`src/rtl/seq_gen_pkg.sv`:
```
// Shared definitions for the nibble sequence generator and its detector partner:
// state encodings, head/tail symbol tables and the default idle symbol.
package seq_gen_pkg;

    typedef enum logic [3:0] {
        ST_IDLE = 4'b0001,
        ST_HEAD = 4'b0010,
        ST_TAIL = 4'b0100,
        ST_FIN  = 4'b1000
    } state_t;

    typedef enum logic {
        PH_HEAD = 1'b0,
        PH_TAIL = 1'b1
    } phase_t;

    localparam logic [2:0] HEAD_LAST = 3'd4;
    localparam logic [2:0] TAIL_LAST = 3'd2;

    localparam logic [3:0] SYM_HEAD [0:4] = '{4'h0, 4'h1, 4'h2, 4'h3, 4'h4};
    localparam logic [3:0] SYM_TAIL [0:2] = '{4'h5, 4'h3, 4'h4};

    localparam logic [3:0] DEF_IDLE_SYM = 4'hF;
    localparam logic [3:0] ERR_MASK     = 4'h8;

endpackage

```
`src/rtl/seq_sym_rom.sv`:
```
// Combinational symbol lookup: (phase, idx) -> symbol, plus a flag marking the
// symbol that closes a pattern. Out-of-range indices saturate to the last entry.
module seq_sym_rom
    import seq_gen_pkg::*;
#(
    parameter int SYM_W = 4
) (
    input  phase_t           phase,
    input  logic [2:0]       idx,
    output logic [SYM_W-1:0] sym,
    output logic             last
);

    logic [2:0] head_idx_s;
    logic [1:0] tail_idx_s;

    // Saturated table lookup for the selected phase
    always_comb begin
        head_idx_s = (idx > HEAD_LAST) ? HEAD_LAST : idx;
        tail_idx_s = (idx > TAIL_LAST) ? 2'd2 : idx[1:0];
        sym        = {SYM_W{1'b0}};
        last       = 1'b0;
        case (phase)
            PH_HEAD: begin
                sym  = SYM_W'(SYM_HEAD[head_idx_s]);
                last = (idx >= HEAD_LAST);
            end
            PH_TAIL: begin
                sym  = SYM_W'(SYM_TAIL[tail_idx_s]);
                last = (idx >= TAIL_LAST);
            end
            default: begin
                sym  = {SYM_W{1'b0}};
                last = 1'b0;
            end
        endcase
    end

endmodule

```
`src/rtl/nibble_seq_gen.sv`:
```
// Nibble sequence generator: head 0,1,2,3,4 followed by reps tails of 5,3,4.
// Optional error injection on sym_out is enabled with macro SEQ_GEN_ERR_INJ_EN.
module nibble_seq_gen
    import seq_gen_pkg::*;
#(
    parameter int               SYM_W    = 4,
    parameter int               REP_W    = 4,
    parameter logic [SYM_W-1:0] IDLE_SYM = SYM_W'(DEF_IDLE_SYM)
) (
    input  logic             clk,
    input  logic             rst,
    input  logic             start,
    input  logic [REP_W-1:0] reps,
    input  logic             abort,
`ifdef SEQ_GEN_ERR_INJ_EN
    input  logic             err_inj,
`endif
    output logic [SYM_W-1:0] sym_out,
    output logic             sym_vld,
    output logic             busy,
    output logic             done,
    output logic             hit_exp
);

    state_t           state_r, state_s;
    logic [2:0]       idx_r, idx_s;
    logic [REP_W-1:0] reps_left_r, reps_left_s;
    logic             pat_bad_r, pat_bad_s;
    phase_t           phase_s;
    logic             emit_s, new_pat_s, done_s, corrupt_s, hit_s;
    logic [SYM_W-1:0] rom_sym_s, sym_s;
    logic             rom_last_s;

    // Next-state logic; outputs are computed for the symbol about to be registered
    always_comb begin
        state_s     = state_r;
        idx_s       = idx_r;
        reps_left_s = reps_left_r;
        phase_s     = PH_HEAD;
        emit_s      = 1'b0;
        new_pat_s   = 1'b0;
        done_s      = 1'b0;
        if (abort && (state_r != ST_IDLE)) begin
            state_s     = ST_IDLE;
            idx_s       = 3'd0;
            reps_left_s = {REP_W{1'b0}};
        end else begin
            case (state_r)
                ST_IDLE: begin
                    if (start && !abort) begin
                        state_s     = ST_HEAD;
                        idx_s       = 3'd0;
                        reps_left_s = reps;
                        emit_s      = 1'b1;
                        new_pat_s   = 1'b1;
                    end else begin
                        state_s = ST_IDLE;
                    end
                end
                ST_HEAD: begin
                    if (idx_r >= HEAD_LAST) begin
                        idx_s = 3'd0;
                        if (reps_left_r != {REP_W{1'b0}}) begin
                            state_s   = ST_TAIL;
                            phase_s   = PH_TAIL;
                            emit_s    = 1'b1;
                            new_pat_s = 1'b1;
                        end else begin
                            state_s = ST_FIN;
                            done_s  = 1'b1;
                        end
                    end else begin
                        idx_s  = idx_r + 3'd1;
                        emit_s = 1'b1;
                    end
                end
                ST_TAIL: begin
                    phase_s = PH_TAIL;
                    if (idx_r >= TAIL_LAST) begin
                        idx_s       = 3'd0;
                        reps_left_s = (reps_left_r != {REP_W{1'b0}}) ?
                                      (reps_left_r - REP_W'(1'b1)) : {REP_W{1'b0}};
                        if (reps_left_r <= REP_W'(1'b1)) begin
                            state_s = ST_FIN;
                            done_s  = 1'b1;
                        end else begin
                            emit_s    = 1'b1;
                            new_pat_s = 1'b1;
                        end
                    end else begin
                        idx_s  = idx_r + 3'd1;
                        emit_s = 1'b1;
                    end
                end
                ST_FIN: begin
                    state_s = ST_IDLE;
                end
                default: begin
                    state_s     = ST_IDLE;
                    idx_s       = 3'd0;
                    reps_left_s = {REP_W{1'b0}};
                end
            endcase
        end
    end

    seq_sym_rom #(.SYM_W(SYM_W)) u_rom (
        .phase (phase_s),
        .idx   (idx_s),
        .sym   (rom_sym_s),
        .last  (rom_last_s)
    );

`ifdef SEQ_GEN_ERR_INJ_EN
    assign corrupt_s = emit_s & err_inj;
`else
    assign corrupt_s = 1'b0;
`endif

    // A corrupted symbol taints the rest of its pattern so its closing hit is dropped
    always_comb begin
        pat_bad_s = emit_s & ((new_pat_s ? 1'b0 : pat_bad_r) | corrupt_s);
        sym_s     = emit_s ? (rom_sym_s ^ (corrupt_s ? SYM_W'(ERR_MASK) : {SYM_W{1'b0}}))
                           : IDLE_SYM;
        hit_s     = emit_s & rom_last_s & ~pat_bad_s;
    end

    // State, counters and registered outputs
    always_ff @(posedge clk or posedge rst) begin
        if (rst) begin
            state_r     <= ST_IDLE;
            idx_r       <= 3'd0;
            reps_left_r <= {REP_W{1'b0}};
            pat_bad_r   <= 1'b0;
            sym_out     <= IDLE_SYM;
            sym_vld     <= 1'b0;
            busy        <= 1'b0;
            done        <= 1'b0;
            hit_exp     <= 1'b0;
        end else begin
            state_r     <= state_s;
            idx_r       <= idx_s;
            reps_left_r <= reps_left_s;
            pat_bad_r   <= pat_bad_s;
            sym_out     <= sym_s;
            sym_vld     <= emit_s;
            busy        <= emit_s;
            done        <= done_s;
            hit_exp     <= hit_s;
        end
    end

endmodule

```
`config.mk`:
```
export PLATFORM = ihp-sg13g2
export DESIGN_NAME = nibble_seq_gen
export DESIGN_NICKNAME = d
export VERILOG_FILES = /design/src/rtl/seq_gen_pkg.sv /design/src/rtl/seq_sym_rom.sv /design/src/rtl/nibble_seq_gen.sv
export SDC_FILE = /design/constraint.sdc
export NUM_CORES = 1
export LEC_CHECK = 0
export BUFFER_PORTS_ARGS = -buffer_cell sg13g2_buf_2
export CAP_MARGIN = 25
export CORE_AREA = 24 24 87 90
export DETAILED_ROUTE_END_ITERATION = 10
export DIE_AREA = 0 0 111 114
export PLACE_DENSITY = 0.73
export SLEW_MARGIN = 20
export SYNTH_ARGS = -nofsm -noshare
export SYNTH_HDL_FRONTEND = slang
export SYNTH_SLANG_ARGS = --single-unit
```
`constraint.sdc`:
```
create_clock -name clk -period 1.4 [get_ports clk]
set_input_delay 0.07 -clock clk [delete_from_list [all_inputs] [get_ports clk]]
set_output_delay 0.07 -clock clk [all_outputs]
set_load 0.01 [all_outputs]
```
-- Word-level counts from Yosys, hierarchy flattened
Memories as Yosys holds them, arrays and structs flattened.
Index checks and enable logic that the tools add are counted.
- memory bits (read-only): 32
- flip-flop bits (word level): 19
- memories kept: 1
- bits in latches: 0
- RAM bits: 0
- word-level logic and storage cells: 91
- input port bits: 8
- order comparisons: 9
- reductions and logical operators: 7
- $add $sub $neg: 2
- divide/modulo/power cells: 0
- $mul: 0
- muxes and demuxes: 47
- eq/ne operators: 10
- bitwise logic cells: 7
- shift-type cells: 0
- memory list (memory ; depth ; width ; rd ports ; clocked after Yosys merged registers in ; write ports ; line ; text):
    (name not given) ; 8 ; 4 ; 1 ; 0 ; 0 ; seq_sym_rom.sv:25 ; sym = SYM_W'(SYM_HEAD[head_idx_s]);
- operators by type and width (cell ; count):
    4-bit 2-to-1 mux ; 14
    4-bit case mux with 3 select lines ; 2
    1-bit 2-to-1 mux ; 16
    3-bit 2-to-1 mux ; 5
    3-bit != test, second input constant ; 4
    3-bit case mux with 4 select lines ; 1
    3-bit >= comparator, second input constant ; 3
    4-bit binary-select mux with 2-bit select ; 1
    4-bit case mux with 2 select lines ; 1
    3-bit by 2-bit >= comparator with 1-bit output, second input constant ; 2
    1-bit case mux with 2 select lines ; 3
    1-bit case mux with 3 select lines ; 2
    3-bit AND reduction ; 2
    4-bit by 1-bit == test with 1-bit output, second input constant ; 1
    4-bit by 2-bit == test with 1-bit output, second input constant ; 1
    4-bit by 3-bit == test with 1-bit output, second input constant ; 1
    4-bit == test, second input constant ; 1
    4-bit >= comparator, second input constant ; 1
    4-bit by 1-bit less-or-equal comparator with 1-bit output, second input constant ; 1
    2-bit 2-to-1 mux ; 2
    4-bit by 1-bit != test with 1-bit output, second input constant ; 1
    3-bit NOT with 4-bit output ; 1
    4-bit nonzero test ; 1
    4-bit by 1-bit subtractor with 4-bit output, second input constant ; 1
    10 further kinds ; 14

-- Depth between registers and ports, before layout
Gate-level depths: netlist of the first run.
- depth after elaboration: 13
- gate-level depth with buffers: 7
- depth with buffers taken out: 6

-- By module
From an unflattened synthesis of the first run, not the netlist that was laid out.
- cells, all modules: 129
- area, all modules: 1917.7 µm²
- by module, submodules not included (module ; instances ; cells each ; area each (µm²)):
    nibble_seq_gen ; 1 ; 118 ; 1810.6
    seq_sym_rom ; 1 ; 11 ; 107.0

-- Worst setup path after synthesis of the first run
OpenSTA, ideal clock, no wires.
- path kind: register to register
- start: register state_r[1]
- end: register hit_exp
- path buffers: 1
- data required time: 1282 ps
- library setup time: 118 ps
- arrival time: 970 ps
- clock period less this slack: 1088 ps
- slack: 312 ps
- stages on the path, launching flop included: 8
- cells stage by stage: dfrbpq_1 buf_16 nor4_2 and2_1 a21oi_1 a21o_2 inv_4 and3_1
- elaborated cells between the ends (all ways): 23
- classes of those cells: order compare (2); eq/ne (5); mux (10); bitwise (5); reduce/logical (1)
- RTL lines (item ; line ; text):
    start, declared ; nibble_seq_gen.sv:25 ; state_t state_r, state_s;
    start signal, assigned ; nibble_seq_gen.sv:141 ; state_r <= state_s;
    4-bit by 3-bit == test with 1-bit output (tied with other cells) ; nibble_seq_gen.sv:48 ; case (state_r)
    1-bit case mux with 3 select lines or 1-bit logical AND (tied branches) ; nibble_seq_gen.sv:48, nibble_seq_gen.sv:43 ;
    1-bit 2-to-1 mux (*) ; nibble_seq_gen.sv:43 ; if (abort && (state_r != ST_IDLE)) begin
    net emit_s ; nibble_seq_gen.sv:30 ; logic emit_s, new_pat_s, done_s, corrupt_s, hit_s;
    1-bit AND ; nibble_seq_gen.sv:122 ; pat_bad_s = emit_s & ((new_pat_s ? 1'b0 : pat_bad_r) | corrupt_s);
    1-bit NOT ; nibble_seq_gen.sv:125 ; hit_s = emit_s & rom_last_s & ~pat_bad_s;
    1-bit AND (*) ; nibble_seq_gen.sv:125 ;
    net hit_s ; nibble_seq_gen.sv:30 ;
    end signal, assigned ; nibble_seq_gen.sv:149 ; hit_exp <= hit_s;
    end, declared ; nibble_seq_gen.sv:22 ; output logic hit_exp
The timed path passes the listed nets; every way through them passes the cells marked *.
A chain may end at the register's enable or synchronous reset.

-- Worst setup path after layout of the first run
- start: register state_r[2]
- end: register hit_exp
The elaborated chain is that of the path after synthesis.

==> out/summary.txt, run 1 <==
status - finished, final reports clean
final core occ - 59.2%
dpl ws - 154 ps
Layout area overhead - 6.62%
worst path required time - 1470 ps
Mapped Cells - 139
DRT Pass-1 Iters - 4
die area - 12700 um2
I/O pin count - 16
flops & latches, synth - 19
CTS Root Cell - buf_2
drt drc - 0
final hold violations - 0
max-fanout violation count - 0
Via Count - 1070
Tcrit/Tclk final - 91.7%
largest net degree at the start of global routing - 9
1st-iter DRT viols - 171
CP Launch Type - register
Net Sw Frac - 19.9%
TritonCTS clock tree - built
Clk pin slew, worst setup/hold paths - 50 ps
initial antenna violation count - 0
Achievable Freq - 779 MHz
Slew @ Worst Pin - 242 ps
Post-Layout Cell Count - 162
worst hold path class - in -> reg
Final nets - 171
GRT Max-Usage Layer - Metal2
Worst Min Path Start - abort
most common cell after layout, fill and taps aside - buf_2
share of layout cells above drive strength 1 - 18.5%
Crit. Startpoint - state_r[2]
unrepaired setup endpoints after global routing - no
r2r startpoint - state_r[2]
commonest non-fill, non-tap cells in the layout - 20 x buf_2, 19 x dfrbpq_1, 15 x nor2_1
Yosys warnings - 1
Routed WL - 3950 um
Metal2 GRT Util - 12.6%
main flop type after synthesis - dfrbpq_1
post-synth cell types - 33
Avg Cell Area, Syn - 15.2 um2
max-cap violations - 0
Metal3 global-route usage - 6.62%
Synth top area share - 44.1%
GPL Wtd Cong - 0.482
PnR worst setup slack - 117 ps
clk_skew - 7.09 ps
setup_tns - 0 ps
core footprint - 3800 um2
final count of pins violating max slew - 0
Synth area leader - dfrbpq_1
design area - 2250 um2
Peak VDD IR - 0.00360 V
P per Cell Area - 518 nW/um2
global-route wire length before repair - 6340 um
Min Hold Slack - 35.1 ps
starting density of the core - 55.5%
Syn Std Cell Area - 2110 um2
Critical Path AT - 1350 ps
hold_buf cts - 0
Setup CP Type - reg -> reg
post-CTS setup buffer count - 0
Worst setup EP type - register
height of the die - 114 um
sw power - 0.232 mW
Metal4 Use GR - 0%
Pleak - 105 nW
vias in the first global route - 1015
Placed Cells incl. Taps - 156
Clock Power Share - 15.7%
share of power burned in combinational logic - 15.0%
Internal Pwr Total - 0.934 mW
Routed Antenna Nets - 0
FP Rows - 16
Setup-failing EPs final - 0
clock sink total - 19
min Tclk post-route - 1280 ps
Post-DP Area - 2200 um2
n_diodes - 0
CP Max Fanout - 6
Final Power - 1.17 mW
part of the Yosys area used for sequential elements - 44.1%
Max-slew headroom - 90.4%
Clk Latency, worst-skew pair - 190 ps
Tot GR Track Use - 4.61%
width of the die - 111 um
post-DP HPWL - 3190 um
Syn Nets - 147
port bufs - 15
clk buf depth - 2
GR Overflow Total - 0
total CTS buffers - 5
Resize count post-CTS - 0
Taps Inserted - 0
H-tree depth - 2
Seq pwr share - 69.2%
Wirelength per Cell - 24.4 um
leading post-synthesis cells by cell area - dfrbpq_1 44%, a21oi_1 5.6%, nor2_1 5.2%
post-DR vias/cell - 6.60
==> area by class of cell <==
type                            instances  area [um2]
Clock buffer                            5        45.4
Sequential cell                        19         931
Multi-Input combinational cell        104        1020
Timing Repair Buffer                   21         180
Fill cell                             219        1550
Inverter                               12        70.8
Clock inverter                          1        5.44
==> critical path, stage by stage (launching register included) <==
cell and delay, ps:
dfrbpq_1 220, buf_1 150, nor2b_2 170, and2_1 150
a22oi_1 140, a21o_2 200, inv_4 40, and3_1 100
==> metal layers <==
layer / vias up / wire length, um
Metal2: 486 / 2040
Metal5: - / 0
Metal3: 42 / 1720
Metal1: 542 / -
Metal4: 0 / 192
==> cells by family after synthesis <==
family / Yosys count / share of synthesized area, %
AND/OR/NAND/NOR: 70 / 30.7
AO/OA/AOI/OAI: 32 / 15.9
flip-flops: 19 / 44.1
buffers and inverters: 16 / 7.65
XOR/XNOR: 1 / 0.688
multiplexers: 1 / 0.946
==> sequential cells by signal, summed over array words and instances, names as in the netlist <==
register     cells
sym_out          4
pat_bad_r        1
state_r          4
busy             1
hit_exp          1
done             1
idx_r            3
reps_left_r      4
==> cell usage after synthesis (all sizes together), types with 3 or more instances <==
| library cell | count |
|---|---|
| nor3 | 8 |
| dfrbpq | 19 |
| o21ai | 7 |
| buf | 4 |
| nand2 | 11 |
| a221oi | 3 |
| a21oi | 13 |
| a21o | 6 |
| nor2 | 16 |
| and2 | 11 |
| nand4 | 6 |
| nor2b | 4 |
| nand2b | 3 |
| inv | 12 |
| nand3 | 3 |
| a22oi | 3 |
==> power by group through the flow <==
stage / Sequential (mW) / Combinational (mW) / Clock [mW]
3_3_place_gp: 0.817 / 0.169 / 0
3_5_place_dp: 0.818 / 0.174 / 0
6_report: 0.807 / 0.175 / 0.183
2_1_floorplan: 0.812 / 0.132 / 0
5_1_grt: 0.808 / 0.194 / 0.212
4_1_cts: 0.806 / 0.175 / 0.190
==> path summary, 6_finish.rpt <==
check | end | slack [ps] | cells past startpoint
hold reg to reg | pat_bad_r | 290 | 2
min in group asynchronous | reps_left_r[1] | 150 | 2
max in group asynchronous | state_r[0] | 940 | 3
setup reg to reg | hit_exp | 120 | 7
hold / removal | state_r[0] | 40 | 2
setup / recovery | hit_exp | 120 | 7
(Power assumes the default switching activity.)
==> run 2, diff against run 1 <==
--- a/config.mk
+++ b/config.mk
@@ -10,7 +10,7 @@
 export CORE_AREA = 24 24 87 90
 export DETAILED_ROUTE_END_ITERATION = 10
 export DIE_AREA = 0 0 111 114
-export PLACE_DENSITY = 0.73
+export PLACE_DENSITY = 0.78
 export SLEW_MARGIN = 20
 export SYNTH_ARGS = -nofsm -noshare
 export SYNTH_HDL_FRONTEND = slang
==> out/summary.txt, run 2 (synthesized netlist as in run 1, its figures left out) <==
status - finished, final reports clean
final count of pins violating max slew - 0 (unchanged)
hold depth - 3 (+1)
unrepaired setup endpoints after global routing - no
worst-case reg-to-reg path depth - 6 (-1)
CTS Root Cell - buf_2
n_diodes - 0 (unchanged)
H-tree depth - 2 (unchanged)
Slew @ Worst Pin - 245 ps (+2.80 ps)
DRT Pass-1 Iters - 4 (unchanged)
Critical Path AT - 1300 ps (-50 ps)
Layout area overhead - 6.62% (unchanged)
Pleak - 108 nW (+2.6%)
Metal2 GRT Util - 12.5% (-0.15 points)
GR Overflow Total - 0 (unchanged)
vias in the first global route - 1042 (+2.7%)
Achievable Freq - 796 MHz (+2.2%)
largest net degree at the start of global routing - 9 (unchanged)
Worst setup EP type - register
final hold violations - 0 (unchanged)
core footprint - 3800 um2 (unchanged)
area occupied by registers - 931 um2 (unchanged)
Resize count post-CTS - 0 (unchanged)
Setup CP Type - reg -> reg
Routed WL - 3830 um (-2.8%)
max-cap violations - 0 (unchanged)
drt drc - 0 (unchanged)
GPL Wtd Cong - 0.474 (-1.6%)
Min Hold Slack - 32.3 ps (-2.84 ps)
Tot GR Track Use - 4.51% (-0.099 points)
commonest non-fill, non-tap cells in the layout - 20 x buf_2, 19 x dfrbpq_1, 15 x nor2_1
Setup-failing EPs final - 0 (unchanged)
global-route wire length before repair - 6280 um (-1.0%)
clk buf depth - 2 (unchanged)
Metal3 global-route usage - 6.37% (-0.26 points)
starting density of the core - 55.5% (unchanged)
fillers - 206 (-5.9%)
P per Cell Area - 518 nW/um2 (about the same)
Max-slew headroom - 90.2% (-0.11 points)
biggest regs - reps_left_r: 4 flops, state_r: 4 flops, sym_out: 4 flops
total CTS buffers - 5 (unchanged)
crit path to - sym_out[0]
Crit. Startpoint - state_r[1]
Peak VDD IR - 0.00213 V (-41%)
post-DP HPWL - 3020 um (-5.1%)
port bufs - 15 (unchanged)
final core occ - 59.2% (unchanged)
max-fanout violation count - 0 (unchanged)
FF-to-FF End - sym_out[0]
initial antenna violation count - 0 (unchanged)
post-CTS setup buffer count - 0 (unchanged)
Routed Antenna Nets - 0 (unchanged)
post-DR vias/cell - 6.72 (+1.7%)
most common cell after layout, fill and taps aside - buf_2
Taps Inserted - 0 (unchanged)
Clk Latency, worst-skew pair - 190 ps (about the same)
min Tclk post-route - 1260 ps (-27.7 ps)
Metal4 Use GR - 0.0386% (+0.039 points)
share of layout cells above drive strength 1 - 18.5% (unchanged)
FP Rows - 16 (unchanged)
slack of the worst reg-to-reg path - 140 ps (+30 ps)
width of the die - 111 um (unchanged)
hold_buf cts - 0 (unchanged)
CP Max Fanout - 7 (+1)
Final nets - 171 (unchanged)
multi-input logic area - 1020 um2 (unchanged)
Tcrit/Tclk final - 89.7% (-2.0 points)
setup_tns - 0 ps (unchanged)
TritonCTS clock tree - built
GRT Max-Usage Layer - Metal2
Wirelength per Cell - 23.7 um (-2.8%)
I/O pin count - 16 (unchanged)
Via Count - 1088 (+1.7%)
die area - 12700 um2 (unchanged)
r2r startpoint - state_r[1]
worst hold path class - in -> reg
clk_skew - 6.39 ps (-0.700 ps)
Clk pin slew, worst setup/hold paths - 60 ps (about the same)
height of the die - 114 um (unchanged)
CP Launch Type - register
1st-iter DRT viols - 208 (+22%)
worst path required time - 1450 ps (-20 ps)
clock sink total - 19 (unchanged)
[run 2: cell counts in the layout (fill, tap and decap cells not counted)]
Identical to the previous run, type by type.
[run 2: worst min-delay path by stage]
stage	startpoint	endpoint	slack, ps
after global routing	abort	state_r[0]	7
after detailed placement	abort	state_r[0]	230
after CTS	abort	state_r[0]	20
after global placement	abort	state_r[0]	230
after floorplan	abort	state_r[0]	130
final	reps[3]	reps_left_r[3]	30
[run 2: per-layer routing]
metal / share of wire, % / routed length, um
Metal2: 54 / 2050
Metal3: 41 / 1580
Metal4: 5.0 / 190
Metal5: 0.31 / 12
[run 2: layout make-up]
type	instances	share of cell area (%)
multi-input cells	104	45.2
clock inverters	1	0.242
inverters	12	3.15
repair buffers	21	7.98
flip-flops and latches	19	41.4
clock buffers	5	2.02
[run 2: critical path: stages (launching register included)]
cell and delay (ps):
dfrbpq_1 220, buf_1 150, nor2b_2 130, and2_1 150, a22oi_1 130, a21o_2 210, nor3_1 140
[run 2: report_power, final]
group	switching [mW]	total (mW)	internal, mW
logic	0.0968	0.173	0.0765
registers	0.0213	0.805	0.784
clock network	0.114	0.187	0.0731
total	0.232	1.17	0.933
[run 2: per-stage QoR]
stage,power [mW],cell area [um2],std cells,setup WS [ps]
after CTS,1.17,2250,162,168
after global placement,0.986,2200,156,246
final,1.17,2250,162,144
after floorplan,0.944,2110,139,312
after global routing,1.22,2250,162,45.1
after detailed placement,0.989,2200,156,183
==> run 3, diff against run 2 <==
--- a/config.mk
+++ b/config.mk
@@ -7,10 +7,10 @@
 export LEC_CHECK = 0
 export BUFFER_PORTS_ARGS = -buffer_cell sg13g2_buf_2
 export CAP_MARGIN = 25
-export CORE_AREA = 24 24 87 90
+export CORE_MARGIN = 24
+export CORE_UTILIZATION = 50
 export DETAILED_ROUTE_END_ITERATION = 10
-export DIE_AREA = 0 0 111 114
-export PLACE_DENSITY = 0.78
+export PLACE_DENSITY = 0.73
 export SLEW_MARGIN = 20
 export SYNTH_ARGS = -nofsm -noshare
 export SYNTH_HDL_FRONTEND = slang
==> out/summary.txt, run 3 (synthesized netlist as in run 1, its figures left out) <==
n_diodes - 0 (unchanged)
Detail Route Metal4 WL - 78 um (-59%)
Via Count - 1050 (-3.5%)
area occupied by registers - 931 um2 (unchanged)
Final nets - 171 (unchanged)
Resize count post-CTS - 0 (unchanged)
hold depth - 2 (-1)
Taps Inserted - 0 (unchanged)
biggest regs - reps_left_r: 4 flops, state_r: 4 flops, sym_out: 4 flops
Critical Path AT - 1350 ps (+50 ps)
Clk pin slew, worst setup/hold paths - 70 ps (about the same)
clk_skew - 13.6 ps (+7.22 ps)
Buf/Inv on CP - 2 (+1)
Worst setup EP type - register
CP Launch Type - register
vias in the first global route - 1073 (+3.0%)
drt drc - 0 (unchanged)
P per Cell Area - 520 nW/um2 (+0.31%)
min Tclk post-route - 1280 ps (+26.4 ps)
Routed Antenna Nets - 0 (unchanged)
commonest non-fill, non-tap cells in the layout - 20 x buf_2, 19 x dfrbpq_1, 15 x nor2_1
final count of pins violating max slew - 0 (unchanged)
Critical Path Max Stage Delay - 250 ps (+30 ps)
Setup CP Type - reg -> reg
share of layout cells above drive strength 1 - 18.5% (unchanged)
TritonCTS clock tree - built
Clk Latency, worst-skew pair - 190 ps (about the same)
Net Sw Frac - 20.2% (+0.28 points)
total CTS buffers - 5 (unchanged)
Setup-failing EPs final - 0 (unchanged)
post-DR vias/cell - 6.48 (-3.5%)
worst path required time - 1470 ps (+20 ps)
clk buf depth - 2 (unchanged)
Critical Path Stages - 7 (+1)
Achievable Freq - 780 MHz (-2.1%)
Final Power - 1.17 mW (+0.31%)
final hold violations - 0 (unchanged)
max-cap violations - 0 (unchanged)
Post-DP Area - 2200 um2 (unchanged)
largest net degree at the start of global routing - 9 (unchanged)
WL Metal2 - 2080 um (+1.1%)
delay-heaviest family, CP - compound AO/OA/AOI/OAI gates
core footprint - 3920 um2 (+3.1%)
Peak VDD IR - 0.00217 V (+1.8%)
sw power - 0.236 mW (+1.7%)
Max-slew headroom - 89.6% (-0.66 points)
fillers - 239 (+16%)
1st-iter DRT viols - 125 (-40%)
Pleak - 109 nW (+1.5%)
height of the die - 113 um (-0.91%)
H-tree depth - 2 (unchanged)
design area - 2250 um2 (unchanged)
max-fanout violation count - 0 (unchanged)
CP Max Fanout - 6 (-1)
most common cell after layout, fill and taps aside - buf_2
share of power burned in combinational logic - 14.8% (about the same)
worst hold path class - in -> reg
slack of the worst reg-to-reg path - 120 ps (-30 ps)
Internal Pwr Total - 0.933 mW (about the same)
Seq pwr share - 69.0% (about the same)
Tcrit/Tclk final - 91.6% (+1.9 points)
FP Rows - 16 (unchanged)
global-route wire length before repair - 6280 um (unchanged)
width of the die - 113 um (+1.8%)
Slowest-stage cell, CP - dfrbpq_1
initial antenna violation count - 0 (unchanged)
GPL Wtd Cong - 0.484 (+2.1%)
Layout area overhead - 6.62% (unchanged)
Slew @ Worst Pin - 261 ps (+16.6 ps)
multi-input logic area - 1020 um2 (unchanged)
status - finished, final reports clean
Tot GR Track Use - 4.46% (-0.055 points)
unrepaired setup endpoints after global routing - no
Routed WL - 3810 um (-0.70%)
clock sink total - 19 (unchanged)
GR Overflow Total - 0 (unchanged)
DRT Pass-1 Iters - 4 (unchanged)
Wirelength per Cell - 23.5 um (-0.70%)
routed wl Metal3 - 1650 um (+4.8%)
post-CTS setup buffer count - 0 (unchanged)
Cell Chain, Critical Path - buf_1 -> nor2_1 -> mux2_2 -> a22oi_1 -> a21o_2 -> inv_4 -> and3_1
I/O pin count - 16 (unchanged)
worst-case reg-to-reg path depth - 7 (+1)
hold_buf cts - 0 (unchanged)
port bufs - 15 (unchanged)
post-DP HPWL - 2980 um (-1.4%)
die area - 12800 um2 (+0.85%)
CTS Root Cell - buf_2
Clock Power Share - 16.2% (about the same)
starting density of the core - 53.8% (-1.6 points)
setup_tns - 0 ps (unchanged)
[run 3: final cells by class]
| class | count | share of cell area, % |
|---|---|---|
| clock buffers | 5 | 2.02 |
| clock inverters | 1 | 0.242 |
| inverters | 12 | 3.15 |
| multi-input cells | 104 | 45.2 |
| flip-flops and latches | 19 | 41.4 |
| repair buffers | 21 | 7.98 |
[run 3: stage by stage]
| step | cells | setup WS (ps) | util, % | hold WS [ps] |
|---|---|---|---|---|
| after floorplan | 139 | 312 | - | 128 |
| after CTS | 162 | 149 | 57.4 | 15.3 |
| after global placement | 156 | 217 | 56.1 | 232 |
| after global routing | 162 | 33.5 | 57.4 | 16.1 |
| after detailed placement | 156 | 165 | 56.1 | 233 |
| final | 162 | 118 | 57.4 | 26.4 |
[run 3: worst register-to-register path, stage by stage (launching register included)]
cell      delay (ps)
dfrbpq_1         250
buf_1            180
nor2_1            90
mux2_2           160
a22oi_1          180
a21o_2           210
inv_4             40
and3_1            70
[run 3: power groups by stage]
stage | Combinational (mW) | Clock [mW] | Sequential (mW)
after floorplan | 0.132 | 0 | 0.812
after global placement | 0.170 | 0 | 0.816
after detailed placement | 0.172 | 0 | 0.819
after CTS | 0.172 | 0.196 | 0.806
after global routing | 0.192 | 0.215 | 0.810
final | 0.173 | 0.190 | 0.807
[run 3: path summary, 6_finish.rpt]
kind / from / to
worst min register to register: pat_bad_r / pat_bad_r
worst max-delay path: state_r[1] / hit_exp
min in group asynchronous: rst / pat_bad_r
worst max register to register: state_r[1] / hit_exp
max in group asynchronous: rst / state_r[2]
worst min-delay path: abort / state_r[0]
[run 3: per-layer routing]
| layer | up-vias | part of all wire, % | global-route usage (%) |
|---|---|---|---|
| Metal2 | 493 | 55 | 11.2 |
| Metal3 | 15 | 43 | 6.96 |
| Metal4 | 0 | 2.0 | 0.189 |
| Metal5 | - | 0 | 0 |
| Metal1 | 542 | - | - |
